===== src/rtl/sifh_frame_scheduler.sv =====
`default_nettype none
// ============================================================================
// Module   : sifh_frame_scheduler
// Purpose  : Frame-level sequencer for the pipelined SiFH histogram builder.
//            It accepts TDC timestamps over valid/ready and forwards them to
//            the builder as hb_wrEn/hb_data. For each frame it runs a coarse
//            pass and, optionally, a fine pass. Before each pass it clears the
//            histogram RAM. After each pass it waits for the builder pipeline
//            to drain.
// Option   : `SIFH_FINE_PASS_EN -- when defined, a fine pass follows the
//            coarse pass. When undefined, there is one coarse pass per frame
//            and hb_pass is tied to 0.
// Ports    : clk        - sole clock, rising edge
//            res        - synchronous active-low reset
//            start      - begin a frame (sampled in IDLE only)
//            tdc_valid  - front-end sample valid
//            tdc_data   - timestamp, all-ones = no photon (forwarded as-is)
//            tdc_ready  - sample accepted this cycle (RUN only)
//            hb_wrEn    - registered write strobe to builder
//            hb_data    - registered timestamp to builder
//            hb_res     - active-low histogram clear (low in CLEAR)
//            hb_pass    - 0 = coarse pass, 1 = fine pass
//            pixel_idx  - pixel of the transfer on hb_data
//            busy       - high in every state except IDLE
//            frame_done - one-cycle pulse at frame end
//            frame_cnt  - completed frames, wraps 255 -> 0
// Revision : 1.0 - initial release
// ============================================================================
module sifh_frame_scheduler #(
  parameter int NP        = 8,
  parameter int PIXEL_NUM = 200,
  parameter int DATA_NUM  = 2,
  parameter int ACQ_NUM   = 33333,
  parameter int CLR_CYC   = 2,
  parameter int DRAIN_CYC = 4
) (
  input  logic                         clk,
  input  logic                         res,
  input  logic                         start,
  input  logic                         tdc_valid,
  input  logic [NP-1:0]                tdc_data,
  output logic                         tdc_ready,
  output logic                         hb_wrEn,
  output logic [NP-1:0]                hb_data,
  output logic                         hb_res,
  output logic                         hb_pass,
  output logic [$clog2(PIXEL_NUM)-1:0] pixel_idx,
  output logic                         busy,
  output logic                         frame_done,
  output logic [7:0]                   frame_cnt
);

  localparam int PW   = $clog2(PIXEL_NUM);
  localparam int DW   = (DATA_NUM > 1) ? $clog2(DATA_NUM) : 1;
  localparam int AW   = (ACQ_NUM > 1) ? $clog2(ACQ_NUM) : 1;
  localparam int TMAX = (CLR_CYC > DRAIN_CYC) ? CLR_CYC : DRAIN_CYC;
  localparam int TW   = (TMAX > 1) ? $clog2(TMAX) : 1;

  localparam logic [DW-1:0] DATA_LAST  = DW'(DATA_NUM - 1);
  localparam logic [PW-1:0] PIX_LAST   = PW'(PIXEL_NUM - 1);
  localparam logic [AW-1:0] ACQ_LAST   = AW'(ACQ_NUM - 1);
  localparam logic [TW-1:0] CLR_LAST   = TW'(CLR_CYC - 1);
  localparam logic [TW-1:0] DRAIN_LAST = TW'(DRAIN_CYC - 1);

`ifdef SIFH_FINE_PASS_EN
  localparam bit FINE_EN = 1'b1;
`else
  localparam bit FINE_EN = 1'b0;
`endif

  typedef enum logic [2:0] {
    S_IDLE  = 3'd0,
    S_CLEAR = 3'd1,
    S_RUN   = 3'd2,
    S_DRAIN = 3'd3,
    S_DONE  = 3'd4
  } state_t;

  state_t          state_q, state_d;
  logic [TW-1:0]   timer_q;
  logic [DW-1:0]   in_cnt_q;
  logic [PW-1:0]   pix_cnt_q;
  logic [AW-1:0]   acq_cnt_q;
  logic            wren_q;
  logic [NP-1:0]   data_q;
  logic [PW-1:0]   pix_idx_q;
  logic            done_q;
  logic [7:0]      frame_cnt_q;
  logic            pass_q;

  // Transfer qualified from state directly, so next-state logic does not
  // loop back through tdc_ready.
  logic xfer, last_xfer;
  assign xfer      = tdc_valid && (state_q == S_RUN);
  assign last_xfer = xfer && (in_cnt_q == DATA_LAST) &&
                     (pix_cnt_q == PIX_LAST) && (acq_cnt_q == ACQ_LAST);

  always_comb begin
    state_d   = state_q;
    tdc_ready = 1'b0;
    hb_res    = 1'b1;
    busy      = 1'b1;
    unique case (state_q)
      S_IDLE: begin
        busy = 1'b0;
        if (start) state_d = S_CLEAR;
      end
      S_CLEAR: begin
        hb_res = 1'b0;
        if (timer_q == CLR_LAST) state_d = S_RUN;
      end
      S_RUN: begin
        tdc_ready = 1'b1;
        if (last_xfer) state_d = S_DRAIN;
      end
      S_DRAIN: begin
        if (timer_q == DRAIN_LAST) begin
          if (FINE_EN && !pass_q) state_d = S_CLEAR;
          else                    state_d = S_DONE;
        end
      end
      S_DONE:  state_d = S_IDLE;
      default: state_d = S_IDLE;
    endcase
  end

  always_ff @(posedge clk) begin
    if (!res) begin
      state_q     <= S_IDLE;
      timer_q     <= '0;
      in_cnt_q    <= '0;
      pix_cnt_q   <= '0;
      acq_cnt_q   <= '0;
      wren_q      <= 1'b0;
      data_q      <= '0;
      pix_idx_q   <= '0;
      done_q      <= 1'b0;
      frame_cnt_q <= '0;
    end else begin
      state_q <= state_d;

      // One timer serves both CLEAR and DRAIN; it restarts on every state change.
      if (state_d != state_q) timer_q <= '0;
      else if (state_q == S_CLEAR || state_q == S_DRAIN) timer_q <= timer_q + TW'(1);

      if (state_q == S_CLEAR) begin
        in_cnt_q  <= '0;
        pix_cnt_q <= '0;
        acq_cnt_q <= '0;
      end else if (xfer) begin
        if (in_cnt_q == DATA_LAST) begin
          in_cnt_q <= '0;
          if (pix_cnt_q == PIX_LAST) begin
            pix_cnt_q <= '0;
            acq_cnt_q <= (acq_cnt_q == ACQ_LAST) ? '0 : acq_cnt_q + AW'(1);
          end else begin
            pix_cnt_q <= pix_cnt_q + PW'(1);
          end
        end else begin
          in_cnt_q <= in_cnt_q + DW'(1);
        end
      end

      wren_q <= xfer;
      if (xfer) begin
        data_q    <= tdc_data;
        pix_idx_q <= pix_cnt_q;
      end

      // Pulse lands the cycle after DONE, together with the count update.
      done_q <= (state_q == S_DONE);
      if (state_q == S_DONE) frame_cnt_q <= frame_cnt_q + 8'd1;
    end
  end

`ifdef SIFH_FINE_PASS_EN
  // Moves only on DRAIN->CLEAR (to fine) or IDLE->CLEAR (back to coarse).
  always_ff @(posedge clk) begin
    if (!res) begin
      pass_q <= 1'b0;
    end else if (state_q == S_DRAIN && state_d == S_CLEAR) begin
      pass_q <= 1'b1;
    end else if (state_q == S_IDLE && start) begin
      pass_q <= 1'b0;
    end
  end
`else
  assign pass_q = 1'b0;
`endif

  assign hb_wrEn    = wren_q;
  assign hb_data    = data_q;
  assign hb_pass    = pass_q;
  assign pixel_idx  = pix_idx_q;
  assign frame_done = done_q;
  assign frame_cnt  = frame_cnt_q;

endmodule
`default_nettype wire

===== config.mk =====
export PLATFORM = asap7
export DESIGN_NAME = sifh_frame_scheduler
export DESIGN_NICKNAME = d
export VERILOG_FILES = /design/src/rtl/sifh_frame_scheduler.sv
export SDC_FILE = /design/constraint.sdc
export NUM_CORES = 1
export LEC_CHECK = 0
export BUFFER_PORTS_ARGS = -buffer_cell BUFx2_ASAP7_75t_R
export CORE_MARGIN = 1.2
export CORE_UTILIZATION = 52
export CORNER = WC
export DETAILED_ROUTE_END_ITERATION = 10
export PLACE_DENSITY = 0.81
export SLEW_MARGIN = 40
export SYNTH_ARGS = -nofsm -noshare
export SYNTH_HDL_FRONTEND = slang
export SYNTH_SLANG_ARGS = --single-unit
export TNS_END_PERCENT = 30

===== constraint.sdc =====
# times in ps, capacitances in fF
create_clock -name clk -period 449 [get_ports clk]
set_clock_uncertainty 5 [all_clocks]
set_input_delay 67.35 -clock clk [delete_from_list [all_inputs] [get_ports clk]]
set_output_delay 67.35 -clock clk [all_outputs]
set_load 3 [all_outputs]

# Word level (Yosys, flattened, before mapping)

Cells that the tools add are included.

Add/sub/neg operators: 5
Eq/ne operators: 9
Shift-type cells: 0
Multiplexer cells: 11
Divide/modulo/power cells: 0
Reductions and logical operators: 10
Order comparisons: 0
Bitwise operators: 1
Multiply operators: 0

Operators with widths:

| cell                                           | count |
|---|---|
| adder 16 x 1 -> 16 bit (second input constant) | 1 |
| adder 8 x 1 -> 8 bit (second input constant)   | 2 |
| == test 16 bit (second input constant)         | 1 |
| two-way mux 16 bit                             | 1 |
| two-way mux 3 bit                              | 4 |
| case mux 3 bit (4 select lines)                | 1 |
| == test 8 bit (second input constant)          | 1 |
| two-way mux 8 bit                              | 1 |
| == test 3 x 2 -> 1 bit (second input constant) | 2 |
| logical AND 1 bit                              | 4 |
| two-way mux 1 bit                              | 4 |
| OR reduction 2 bit                             | 2 |
| == test 3 x 1 -> 1 bit (second input constant) | 1 |
| == test 3 bit (second input constant)          | 1 |
| zero test 3 bit                                | 1 |
| != test 3 bit                                  | 1 |
| AND reduction 3 bit                            | 1 |
| adder 2 x 1 -> 2 bit (second input constant)   | 1 |
| == test 2 x 1 -> 1 bit (second input constant) | 1 |
| == test 2 bit (second input constant)          | 1 |
| AND reduction 2 bit                            | 1 |
| adder 1 bit (second input constant)            | 1 |
| logical OR 1 bit                               | 1 |
| inverter 1 bit                                 | 1 |

RAM bits: 0
Bits of input ports: 12
Latch bits: 0
Bits in registers: 56
Output and inout port bits: 30
Logic and storage cells: 46
Memories kept: 0
Bits in read-only memories: 0

# Longest topological paths before layout

Gate-level depths: netlist (run 1).

Depth after elaboration: 9
Mapped depth: 8
Depth with buffers taken out: 5

# Worst setup path after synthesis (run 1)

OpenSTA, ideal clock, no wires.

Kind: register to register
From: register acq_cnt_q[0]
To: register acq_cnt_q[7]
Cell stages (with the launch flop): 7
Period minus slack after synthesis: 481.2 ps
Setup slack: -32.2 ps
Required time: 416.4 ps
Arrival: 448.6 ps
Path buffers: 1
Path through: DFFHQNx1 -> OR4x2 -> OR5x1 -> BUFx3 -> OR5x1 -> XOR2x2 -> AND2x4

Word-level cells in the longest chain between the ends: 2

RTL lines:

| what                                                     | RTL line | text |
|---|---|---|
| from (decl)                                              | 83       | `logic [AW-1:0] acq_cnt_q;` |
| from (signal assigned)                                   | 155      | `acq_cnt_q <= (acq_cnt_q == ACQ_LAST) ? '0 : acq_cnt_q + AW'(1);` |
| adder 16 x 1 -> 16 bit or == test 16 bit (tied branches) | 155      |  |
| two-way mux 16 bit *                                     | 155      |  |

Mark *: on every way between the ends. The rest lies on a longest branch, timed or not.
A chain may end at the register's enable or synchronous reset.

# Final worst setup path (run 1)

From: register acq_cnt_q[3]
To: register acq_cnt_q[12]

Same word-level chain as after synthesis.

==> results of run 1 <==
-- layout make-up --
cell class              instances  area share
inverters                      40      0.0394
flip-flops and latches         56       0.367
clock inverters                 3     0.00492
tie cells                       1    0.000984
well taps                      62      0.0407
multi-input cells             182       0.427
repair buffers                 66       0.112
clock buffers                   5     0.00820
-- cells by family (layout without fill, tap and decap cells) --
family | after synthesis | in the layout
XOR/XNOR | 16 | 16
buffers and inverters | 74 | 114
AO/OA/AOI/OAI | 38 | 38
other | 1 | 1
flip-flops | 56 | 56
AND/OR/NAND/NOR | 128 | 128
-- sequential cells by signal, summed over array words and instances (netlist names) --
register / cells
in_cnt_q: 1
hb_wrEn: 1
state_q: 3
pix_cnt_q: 8
acq_cnt_q: 16
pixel_idx: 8
timer_q: 2
frame_done: 1
hb_data: 8
frame_cnt: 8
-- metrics by stage --
stage / total power [W] / area (sq um) / worst slack [ps]
4_1_cts: 0.000180 / 44.4 / -16.3
5_1_grt: 0.000184 / 44.4 / -27.8
3_5_place_dp: 0.000137 / 43.8 / -2.69
2_1_floorplan: 0.000134 / 39.7 / -19.9
3_3_place_gp: 0.000137 / 43.8 / 3.62
6_report: 0.000180 / 44.4 / -18.8
-- where the power goes --
group,switching (W),leakage (nW),internal (W)
clock network,0.0000365,7.90,0.0000116
logic,0.00000732,462,0.00000606
registers,0.000000723,141,0.000117
total,0.0000445,611,0.000135
-- routing by layer --
metal  GRT usage  vias to the layer above
M7             0                        -
M6             0                        0
M5        0.0198                        0
M4        0.0175                       22
M3         0.126                      133
M2         0.149                     1415
M1             -                     1096
-- timing repair --
action	4_1_cts	5_1_grt
gates resized for setup	1	4
pin swaps	2	1
setup endpoints to repair	7	16
-- Yosys cell counts (all sizes together), types with 2 or more instances --
library cell	count
DFFHQN	56
INV	40
BUF	34
NAND2	22
AND3	21
AND2	20
OA211	18
OR3	16
OR2	14
OR4	14
XOR2	9
OA21	7
XNOR2	7
NOR2	6
OAI21	6
OR5	6
AND4	5
AO21	4
NOR3	2
-- final timing paths --
| kind | to | startpoint |
|---|---|---|
| setup / recovery | acq_cnt_q[12]$_SDFFE_PP0P_ | acq_cnt_q[3]$_SDFFE_PP0P_ |
| hold reg to reg | frame_cnt[6]$_SDFFE_PN0P_ | frame_cnt[6]$_SDFFE_PN0P_ |
| setup reg to reg | acq_cnt_q[12]$_SDFFE_PP0P_ | acq_cnt_q[3]$_SDFFE_PP0P_ |
| hold / removal | frame_cnt[1]$_SDFFE_PN0P_ | res |
-- critical path, cell delays in order, from the launching register on --
cell and delay (ps):
DFFHQNx1 98, OR4x2 75, OR5x1 95, BUFx3 46, OR4x2 67, NAND2x1 18, AND3x1 40
==> metrics.txt, run 1 <==
core box area=between 70 and 80 sq um; setup tns final=-76.9 ps; Die Height=between 10 and 15 um; overall routing resource usage=0.0643; final hold vios=0; CTS tree=built; Routed M2 length=between 200 and 300 um; crit-path max FO=8; Area growth syn-to-layout=12.1%; Site Rows=31; CP endpoint kind=flop; initial core utilization=0.548; failing checks=setup timing; post-synthesis compound-gate area fraction=0.108; Cell Pwr Density=roughly 4100 nW/um^2; Least-Margin Pin Slew=~120 ps; area taken by multi-input logic gates=approximately 19 sq um; DRT Pass-1 Iters=2; Final Util=0.615; Synth Cell Area=39.7 sq um; M4 routed WL=about 43 um; Register Area=16.3 sq um; I/O Buffers=40; post-placement cell count=between 400 and 500; XOR/XNOR Fraction of Synth Area=0.0651; largest net degree at the start of global routing=22; H-tree levels=2; slew margin rel.=0.632; highest-count cells in the layout ignoring fill and taps=BUFx2, DFFHQNx1, INVx1; M3 WL post-DR=~310 um; final worst slack=-18.8 ps; post-CTS setup buffer count=0; cts bufs inserted=5; routed wire length=~640 um; vias per cell=6.42; average cell area after synthesis=roughly 0.13 sq um; simple-gate share of the synthesized area=0.305; fillcell total=about 380; Achievable Freq=about 2100 MHz; Final nets=around 360; WL/cell=roughly 1.5 um; hold slack final=around 11 ps; clock buffer depth=2; Final period util=1.04; #FFs+latches synth=56; Final ANT Viol Nets=0; Synth area leaders=DFFHQNx1, BUFx2, OA211x2; DRC violation total after the first TritonRoute iteration=between 80 and 90; Reg2Reg Depth=6; ant diodes=0; Root Buffer=BUFx2; share of layout cells above drive strength 1=0.448; Max-cap violations=0; via count=around 2.7k; Synth top area share=0.412; Post-Synthesis Cells=313; sequential fraction of the synthesis area=0.412; first-pass GRT wire length=1.06 mm; hold path depth=2; cell taking the most area after synthesis=DFFHQNx1; Final HPWL DP=between 400 and 500 um; Slew Limit Fails=0; # IOs=42; arrival time worst endpoint=~530 ps; Clock transition at path regs=between 80 and 90 ps; Clk Latency, worst-skew pair=91 ps; Main synth FF type=DFFHQNx1; Register-to-Register Setup Slack=-19 ps; min-delay worst type=in -> reg; final std cells w/o fill=between 400 and 500; Die W=~11 um; DIE AREA=approximately 120 sq um; hold_buf cts=0; critical path class=reg -> reg; Syn Nets=approximately 330; largest family of logic cells by synthesized area=simple AND/OR/NAND/NOR gates; GRT overflow=0; Critical Path Source Type=flop; Residual DRC=0; status=finished, violations left; adder-cell share of the synthesized area=0; peak supply drop=1.70 mV; # setup viols final=7; synth unique cells=33; worst path required time=511 ps; post-layout min period=between 400 and 500 ps; GPL Wtd Cong=0.537; vias in the first global route=between 2k and 2.5k; LEAKAGE=about 600 nW; Yosys warnings=1; commonest non-fill, non-tap cell in the layout=BUFx2; Synth async-reset ratio=0; CTS sink cnt=56; Max Used Layer=M5; RSZ-0062 raised after global routing=yes
(Power assumes the default switching activity.)
==> run 2, diff against run 1 <==
--- a/config.mk
+++ b/config.mk
@@ -11,5 +11,5 @@
 export CORNER = WC
 export DETAILED_ROUTE_END_ITERATION = 10
-export PLACE_DENSITY = 0.81
+export PLACE_DENSITY = 0.78
 export SLEW_MARGIN = 40
 export SYNTH_ARGS = -nofsm -noshare
--- a/constraint.sdc
+++ b/constraint.sdc
@@ -4,3 +4,3 @@
 set_input_delay 67.35 -clock clk [delete_from_list [all_inputs] [get_ports clk]]
 set_output_delay 67.35 -clock clk [all_outputs]
-set_load 3 [all_outputs]
+set_load 1 [all_outputs]
==> run 2 against run 1 <==
Net effect:
- worst hold slack improved by 4.1 ps
- non-clock buffer count unchanged
- sequential share of layout area increased by 0.072 points
- critical path depth unchanged
- combinational power decreased by 7%
- global-route usage increased by 0.082 points
- register-to-register slack improved by 24 ps
- the flow now finishes without violations
- power decreased by 3.2%
- clock power decreased by 9.6%
- sequential power about the same
- maximum frequency increased by 5.3%
- clock-buffer cell count unchanged
==> metrics.txt, run 2 (synthesis gave the netlist of run 1 again) <==
hold_buf cts=0 (unchanged); Die Height=11.1 um (unchanged); min-delay worst type=in -> reg; DRT Pass-1 Iters=3 (+1); Critical Path Source Type=flop; # IOs=42 (unchanged); Achievable Freq=2250 MHz (+5.3%); Slew Limit Fails=0 (unchanged); CP max stage delay=94 ps (-4 ps); Top Family by Delay on Critical Path=simple AND/OR/NAND/NOR gates; GPL Wtd Cong=0.556 (+3.4%); peak supply drop=1.17 mV (-31%); WP buf/inv=1 (unchanged); M3 WL post-DR=304 um (-0.98%); critical path class=reg -> reg; vias per cell=6.43 (about the same); DIE AREA=124 sq um (unchanged); ant diodes=0 (unchanged); WL/cell=1.58 um (+2.0%); WP depth=6 (unchanged); cts bufs inserted=5 (unchanged); commonest non-fill, non-tap cell in the layout=BUFx2; Final Util=0.613 (-0.00121); Worst Setup EP=acq_cnt_q[13]$_SDFFE_PP0P_; Clk Latency, worst-skew pair=87 ps (-5 ps); Power Total=0.000174 W (-3.2%); Cell Pwr Density=3930 nW/um^2 (-3.0%); Final HPWL DP=486 um (-0.21%); DRC violation total after the first TritonRoute iteration=88 (+4.8%); I/O Buffers=40 (unchanged); Register-to-Register Setup Slack=5 ps (+24 ps); core box area=72.3 sq um (unchanged); via count=2,662 (-0.15%); clock buffer depth=2 (unchanged); Final ANT Viol Nets=0 (unchanged); arrival time worst endpoint=505 ps (-25 ps); routed wire length=654 um (+1.7%); area taken by multi-input logic gates=19.1 sq um (+0.54%); CTS tree=built; share of layout cells above drive strength 1=0.440 (-0.00725); Routed M2 length=280 um (+2.6%); Reg2Reg Depth=6 (unchanged); first-pass GRT wire length=1.09 mm (+2.5%); crit-path cells=OR4x2 > BUFx2 > OR3x1 > OR4x1 > XOR2x2 > AND2x2; slew margin rel.=0.622 (-0.0102); final hold vios=0 (unchanged); max FFs per register=16 (unchanged); crit-path max FO=3 (-5); fillcell total=397 (+5.3%); CP max-delay cell=DFFHQNx1; RSZ-0062 raised after global routing=yes; Final nets=365 (+0.27%); CP endpoint kind=flop; GRT overflow=0 (unchanged); status=completed; Reg-to-Reg End=acq_cnt_q[13]$_SDFFE_PP0P_; LEAKAGE=607 nW (-0.65%); Root Buffer=BUFx2; vias in the first global route=2,515 (+4.8%); Max-cap violations=0 (unchanged); Die W=11.1 um (unchanged); Area growth syn-to-layout=11.8%; overall routing resource usage=0.0651 (+0.000824); # setup viols final=0 (-7); Register Area=16.3 sq um (unchanged); Top reg by flops=acq_cnt_q; largest net degree at the start of global routing=22 (unchanged); Clock transition at path regs=73 ps (-8 ps); highest-count cells in the layout ignoring fill and taps=BUFx2, DFFHQNx1, INVx1; RR Startpoint=acq_cnt_q[3]$_SDFFE_PP0P_; initial core utilization=0.548 (unchanged); Least-Margin Pin Slew=121 ps (+3.25 ps); CTS sink cnt=56 (unchanged); Site Rows=31 (unchanged); Worst setup startpoint=acq_cnt_q[3]$_SDFFE_PP0P_; M4 routed WL=45 um (+4.7%); post-layout min period=444 ps (-23.6 ps); H-tree levels=2 (unchanged); Final period util=0.989 (-0.0525); Residual DRC=0 (unchanged); worst path required time=510 ps (about the same)
==> run 2: final cells by class <==
class / instances / share of cell area
Multi-Input combinational cell: 183 / 0.430
Sequential cell: 56 / 0.368
Timing Repair Buffer: 66 / 0.111
Tap cell: 62 / 0.0408
Inverter: 40 / 0.0394
Clock buffer: 5 / 0.00822
Clock inverter: 1 / 0.00164
Tie cell: 1 / 0.000986
==> run 2: metrics by stage <==
| stage | instance area, sq um | setup TNS, ps | cells | worst slack [ps] | hold WS, ps |
|---|---|---|---|---|---|
| detailed placement | 43.7 | 0 | 407 | 2.12 | 97.0 |
| floorplan | 39.7 | -57.9 | 313 | -19.9 | 77.8 |
| global route | 44.4 | -16.1 | 414 | -4.46 | 11.6 |
| CTS | 44.3 | -4.84 | 414 | -2.64 | 14.4 |
| global placement | 43.7 | 0 | 407 | 6.53 | 95.7 |
| finish | 44.4 | 0 | 414 | 4.73 | 15.3 |
==> run 2: routing by layer <==
| layer | vias up | track usage | part of all wire |
|---|---|---|---|
| M7 | - | 0 | 0 |
| M2 | 1416 | 0.154 | 0.43 |
| M1 | 1101 | - | - |
| M6 | 0 | 0 | 0 |
| M3 | 121 | 0.125 | 0.46 |
| M4 | 24 | 0.0159 | 0.069 |
| M5 | 0 | 0.0205 | 0.038 |
==> run 2: repair_timing <==
action                     4_1_cts  5_1_grt
setup endpoints to repair        5        7
setup buffers                    0        0
gates resized for setup          1        1
cloned                           1        0
pin swaps                        3        2
==> run 2: worst register-to-register path: stages (launching register included) <==
cell and delay [ps]:
DFFHQNx1 94, OR4x2 79, BUFx2 40, OR3x1 45, OR4x1 76, XOR2x2 58, AND2x2 28
==> run 2: how the worst min path moves through the flow <==
stage                               from                   endpoint  slack, ps  cells past startpoint
3_3_place_gp   frame_cnt[6]$_SDFFE_PN0P_  frame_cnt[6]$_SDFFE_PN0P_         96                      2
4_1_cts                              res  frame_cnt[5]$_SDFFE_PN0P_         14                      2
6_report                             res  frame_cnt[3]$_SDFFE_PN0P_         15                      2
3_5_place_dp   frame_cnt[6]$_SDFFE_PN0P_  frame_cnt[6]$_SDFFE_PN0P_         97                      2
5_1_grt                              res  frame_cnt[5]$_SDFFE_PN0P_         12                      2
2_1_floorplan                        res         hb_wrEn$_SDFF_PN0_         78                      2
==> run 2: where the power goes <==
| part | switching (W) | internal [W] | leakage, nW |
|---|---|---|---|
| clock network | 0.0000336 | 0.00000988 | 5.78 |
| registers | 0.000000675 | 0.000117 | 141 |
| logic | 0.00000645 | 0.00000601 | 461 |
| total | 0.0000407 | 0.000133 | 607 |
==> run 3, diff against run 2 <==
Settings changed: ABC_AREA set to 1, CTS_CLUSTER_DIAMETER set to 8.
==> run 3 against run 2 <==
Net effect:
- synthesized cell count up 8.9%
- first-iteration DRC count is 24% lower
- cell area increased by 9.7%
- die area is 5.0% higher
- global-route usage up 0.17 points
- critical path depth is 1 higher
- area after synthesis rose by 6.4%
- worst setup slack improved by 13 ps
- combinational power rose by 73%
- critical endpoint is now acq_cnt_q[10]$_SDFFE_PP0P_
- largest cell class unchanged
- largest power group unchanged
==> metrics.txt, run 3 <==
Residual DRC=0 (unchanged); #FFs+latches synth=56 (unchanged); worst path required time=510 ps (about the same); hold path depth=3 (+1); ant diodes=0 (unchanged); LEAKAGE=629 nW (+3.6%); Least-Margin Pin Slew=125 ps (+3.74 ps); WL/cell=1.47 um (-7.1%); Syn Nets=353 (+8.6%); commonest non-fill, non-tap cell in the layout=BUFx2; slew margin rel.=0.610 (-0.0117); Die W=11.4 um (+2.5%); cell taking the most area after synthesis=DFFHQNx1; max FFs per register=16 (unchanged); synth unique cells=30 (-9.1%); Critical Path Source Type=flop; Final period util=0.960 (-0.0297); # IOs=42 (unchanged); Synth top area share=0.387 (-0.0246); overall routing resource usage=0.0668 (+0.00174); Synth area leaders=DFFHQNx1, OA21x2, NAND2x1; largest family of logic cells by synthesized area=simple AND/OR/NAND/NOR gates; Main synth FF type=DFFHQNx1; post-synthesis compound-gate area fraction=0.193 (+0.0852); adder-cell share of the synthesized area=0 (unchanged); CTS sink cnt=56 (unchanged); critical path class=reg -> reg; CTS tree=built; Top reg by flops=acq_cnt_q; DRT Pass-1 Iters=3 (unchanged); cts bufs inserted=5 (unchanged); Cell Pwr Density=4180 nW/um^2 (+6.4%); XOR/XNOR Fraction of Synth Area=0.0152 (-0.0499); average cell area after synthesis=0.124 sq um (-2.4%); Post-Synthesis Cells=341 (+8.9%); RSZ-0062 raised after global routing=yes; H-tree levels=2 (unchanged); highest-count cells in the layout ignoring fill and taps=BUFx2, INVx1, DFFHQNx1; RR Startpoint=state_q[0]$_SDFF_PN0_; Post-synth top cells=INVx1, DFFHQNx1, OA21x2; GRT overflow=0 (unchanged); Final nets=413 (+13%); setup tns final=0 ps (unchanged); clock buffer depth=2 (unchanged); via count=2,808 (+5.5%); Root Buffer=BUFx2; DRC violation total after the first TritonRoute iteration=67 (-24%); Synth async-reset ratio=0 (unchanged); first-pass GRT wire length=1.19 mm (+9.6%); share of layout cells above drive strength 1=0.368 (-0.0722); Reg2Reg Depth=7 (+1); hold path start=tdc_data[3]; crit-path max FO=9 (+6); routed wire length=684 um (+4.6%); initial core utilization=0.545 (-0.00377); final hold vios=0 (unchanged); GPL Wtd Cong=0.533 (-4.1%); Power Total=0.000204 W (+17%); Clk Latency, worst-skew pair=88 ps (+2 ps); Site Rows=32 (+3.2%); Clock transition at path regs=78 ps (+4 ps); simple-gate share of the synthesized area=0.314 (+0.00908); vias in the first global route=2,712 (+7.8%); CP endpoint kind=flop; Die Height=11.4 um (+2.5%); Final ANT Viol Nets=0 (unchanged); arrival time worst endpoint=492 ps (-13 ps); Yosys warnings=1 (unchanged); status=completed; sequential fraction of the synthesis area=0.387 (-0.0246); vias per cell=6.03 (-6.3%); fillcell total=418 (+5.3%); Register-to-Register Setup Slack=18 ps (+13 ps); Area growth syn-to-layout=15.4%; peak supply drop=1.50 mV (+28%); min-delay worst type=in -> reg; post-layout min period=431 ps (-13.3 ps); Final HPWL DP=538 um (+11%); most common cell in the netlist=INVx1; placed inst area=47.0 sq um (+7.5%); Max-cap violations=0 (unchanged); Synth Cell Area=42.2 sq um (+6.4%); Slew Limit Fails=0 (unchanged); largest net degree at the start of global routing=23 (+4.5%); final instance area=48.7 sq um (+9.7%); core box area=77.4 sq um (+7.1%); I/O Buffers=40 (unchanged); # setup viols final=0 (unchanged); Achievable Freq=2320 MHz (+3.1%); DIE AREA=130 sq um (+5.0%); Worst setup startpoint=state_q[0]$_SDFF_PN0_
-- run 3: cell count changes in the layout (fill, tap and decap cells not counted), moves of 9 or more --
cell / delta
OR3x1: -10
NOR2x1: +25
OA211x2: -16
OR2x2: -13
NAND2x1: +10
OA21x2: +26
AOI21x1: +12
AO21x1: +9
INVx1: +20
-- run 3: cell type report --
type	count	area, sq um	share of cell area
multi-input cells	210	22.0	0.452
flip-flops and latches	56	16.3	0.336
repair buffers	63	4.64	0.0953
inverters	64	2.87	0.0590
well taps	64	1.87	0.0383
clock buffers	8	0.889	0.0183
tie cells	1	0.0437	0.000899
-- run 3: where the power goes --
group | switching, W | leakage, nW | internal [W]
clock network | 0.0000353 | 15.1 | 0.0000269
registers | 0.000000898 | 141 | 0.000118
logic | 0.0000121 | 473 | 0.00000976
total | 0.0000483 | 629 | 0.000155
-- run 3: stage by stage --
| step | cells | utilization | worst slack, ps | hold WS [ps] |
|---|---|---|---|---|
| floorplan | 341 | - | 42.5 | 66.3 |
| global placement | 448 | 0.607 | 30.9 | 72.8 |
| detailed placement | 448 | 0.607 | 23.8 | 73.7 |
| CTS | 465 | 0.627 | 3.77 | 19.1 |
| global route | 466 | 0.628 | -4.05 | 11.9 |
| finish | 466 | 0.628 | 18.1 | 20.1 |
-- run 3: routing by layer --
| metal | share of wire | wire [um] | global-route usage |
|---|---|---|---|
| M7 | 0 | 0 | 0 |
| M6 | 0 | 0 | 0 |
| M5 | 0.037 | 25 | 0.0188 |
| M4 | 0.075 | 51 | 0.0206 |
| M3 | 0.47 | 321 | 0.131 |
| M2 | 0.42 | 285 | 0.154 |
-- run 3: worst max-delay path, stage by stage, from the launching register on --
cell and delay [ps]:
DFFHQNx1 112, BUFx2 47, NAND2x2 22, NOR2x2 30, NAND3x2 46, NOR2x2 59
NAND3x2 40, AND3x2 46
-- run 3: cell families after synthesis --
kind of cell / Yosys count
AND/OR/NAND/NOR: 131
flip-flops: 56
AO/OA/AOI/OAI: 75
XOR/XNOR: 4
buffers and inverters: 74
other: 1
-- run 3: worst paths after layout --
kind,to
setup reg to reg,acq_cnt_q[10]$_SDFFE_PP0P_
hold / removal,hb_data[3]$_SDFFE_PN0P_
setup / recovery,acq_cnt_q[10]$_SDFFE_PP0P_
hold reg to reg,pix_cnt_q[2]$_SDFFE_PP0P_
-- run 3: repair_timing --
action	CTS	global route
gates resized for setup	1	1
endpoints found under the hold margin	9	0
pin swaps	0	2
setup buffers	0	1
hold buffers	9	0
setup endpoints to repair	1	6
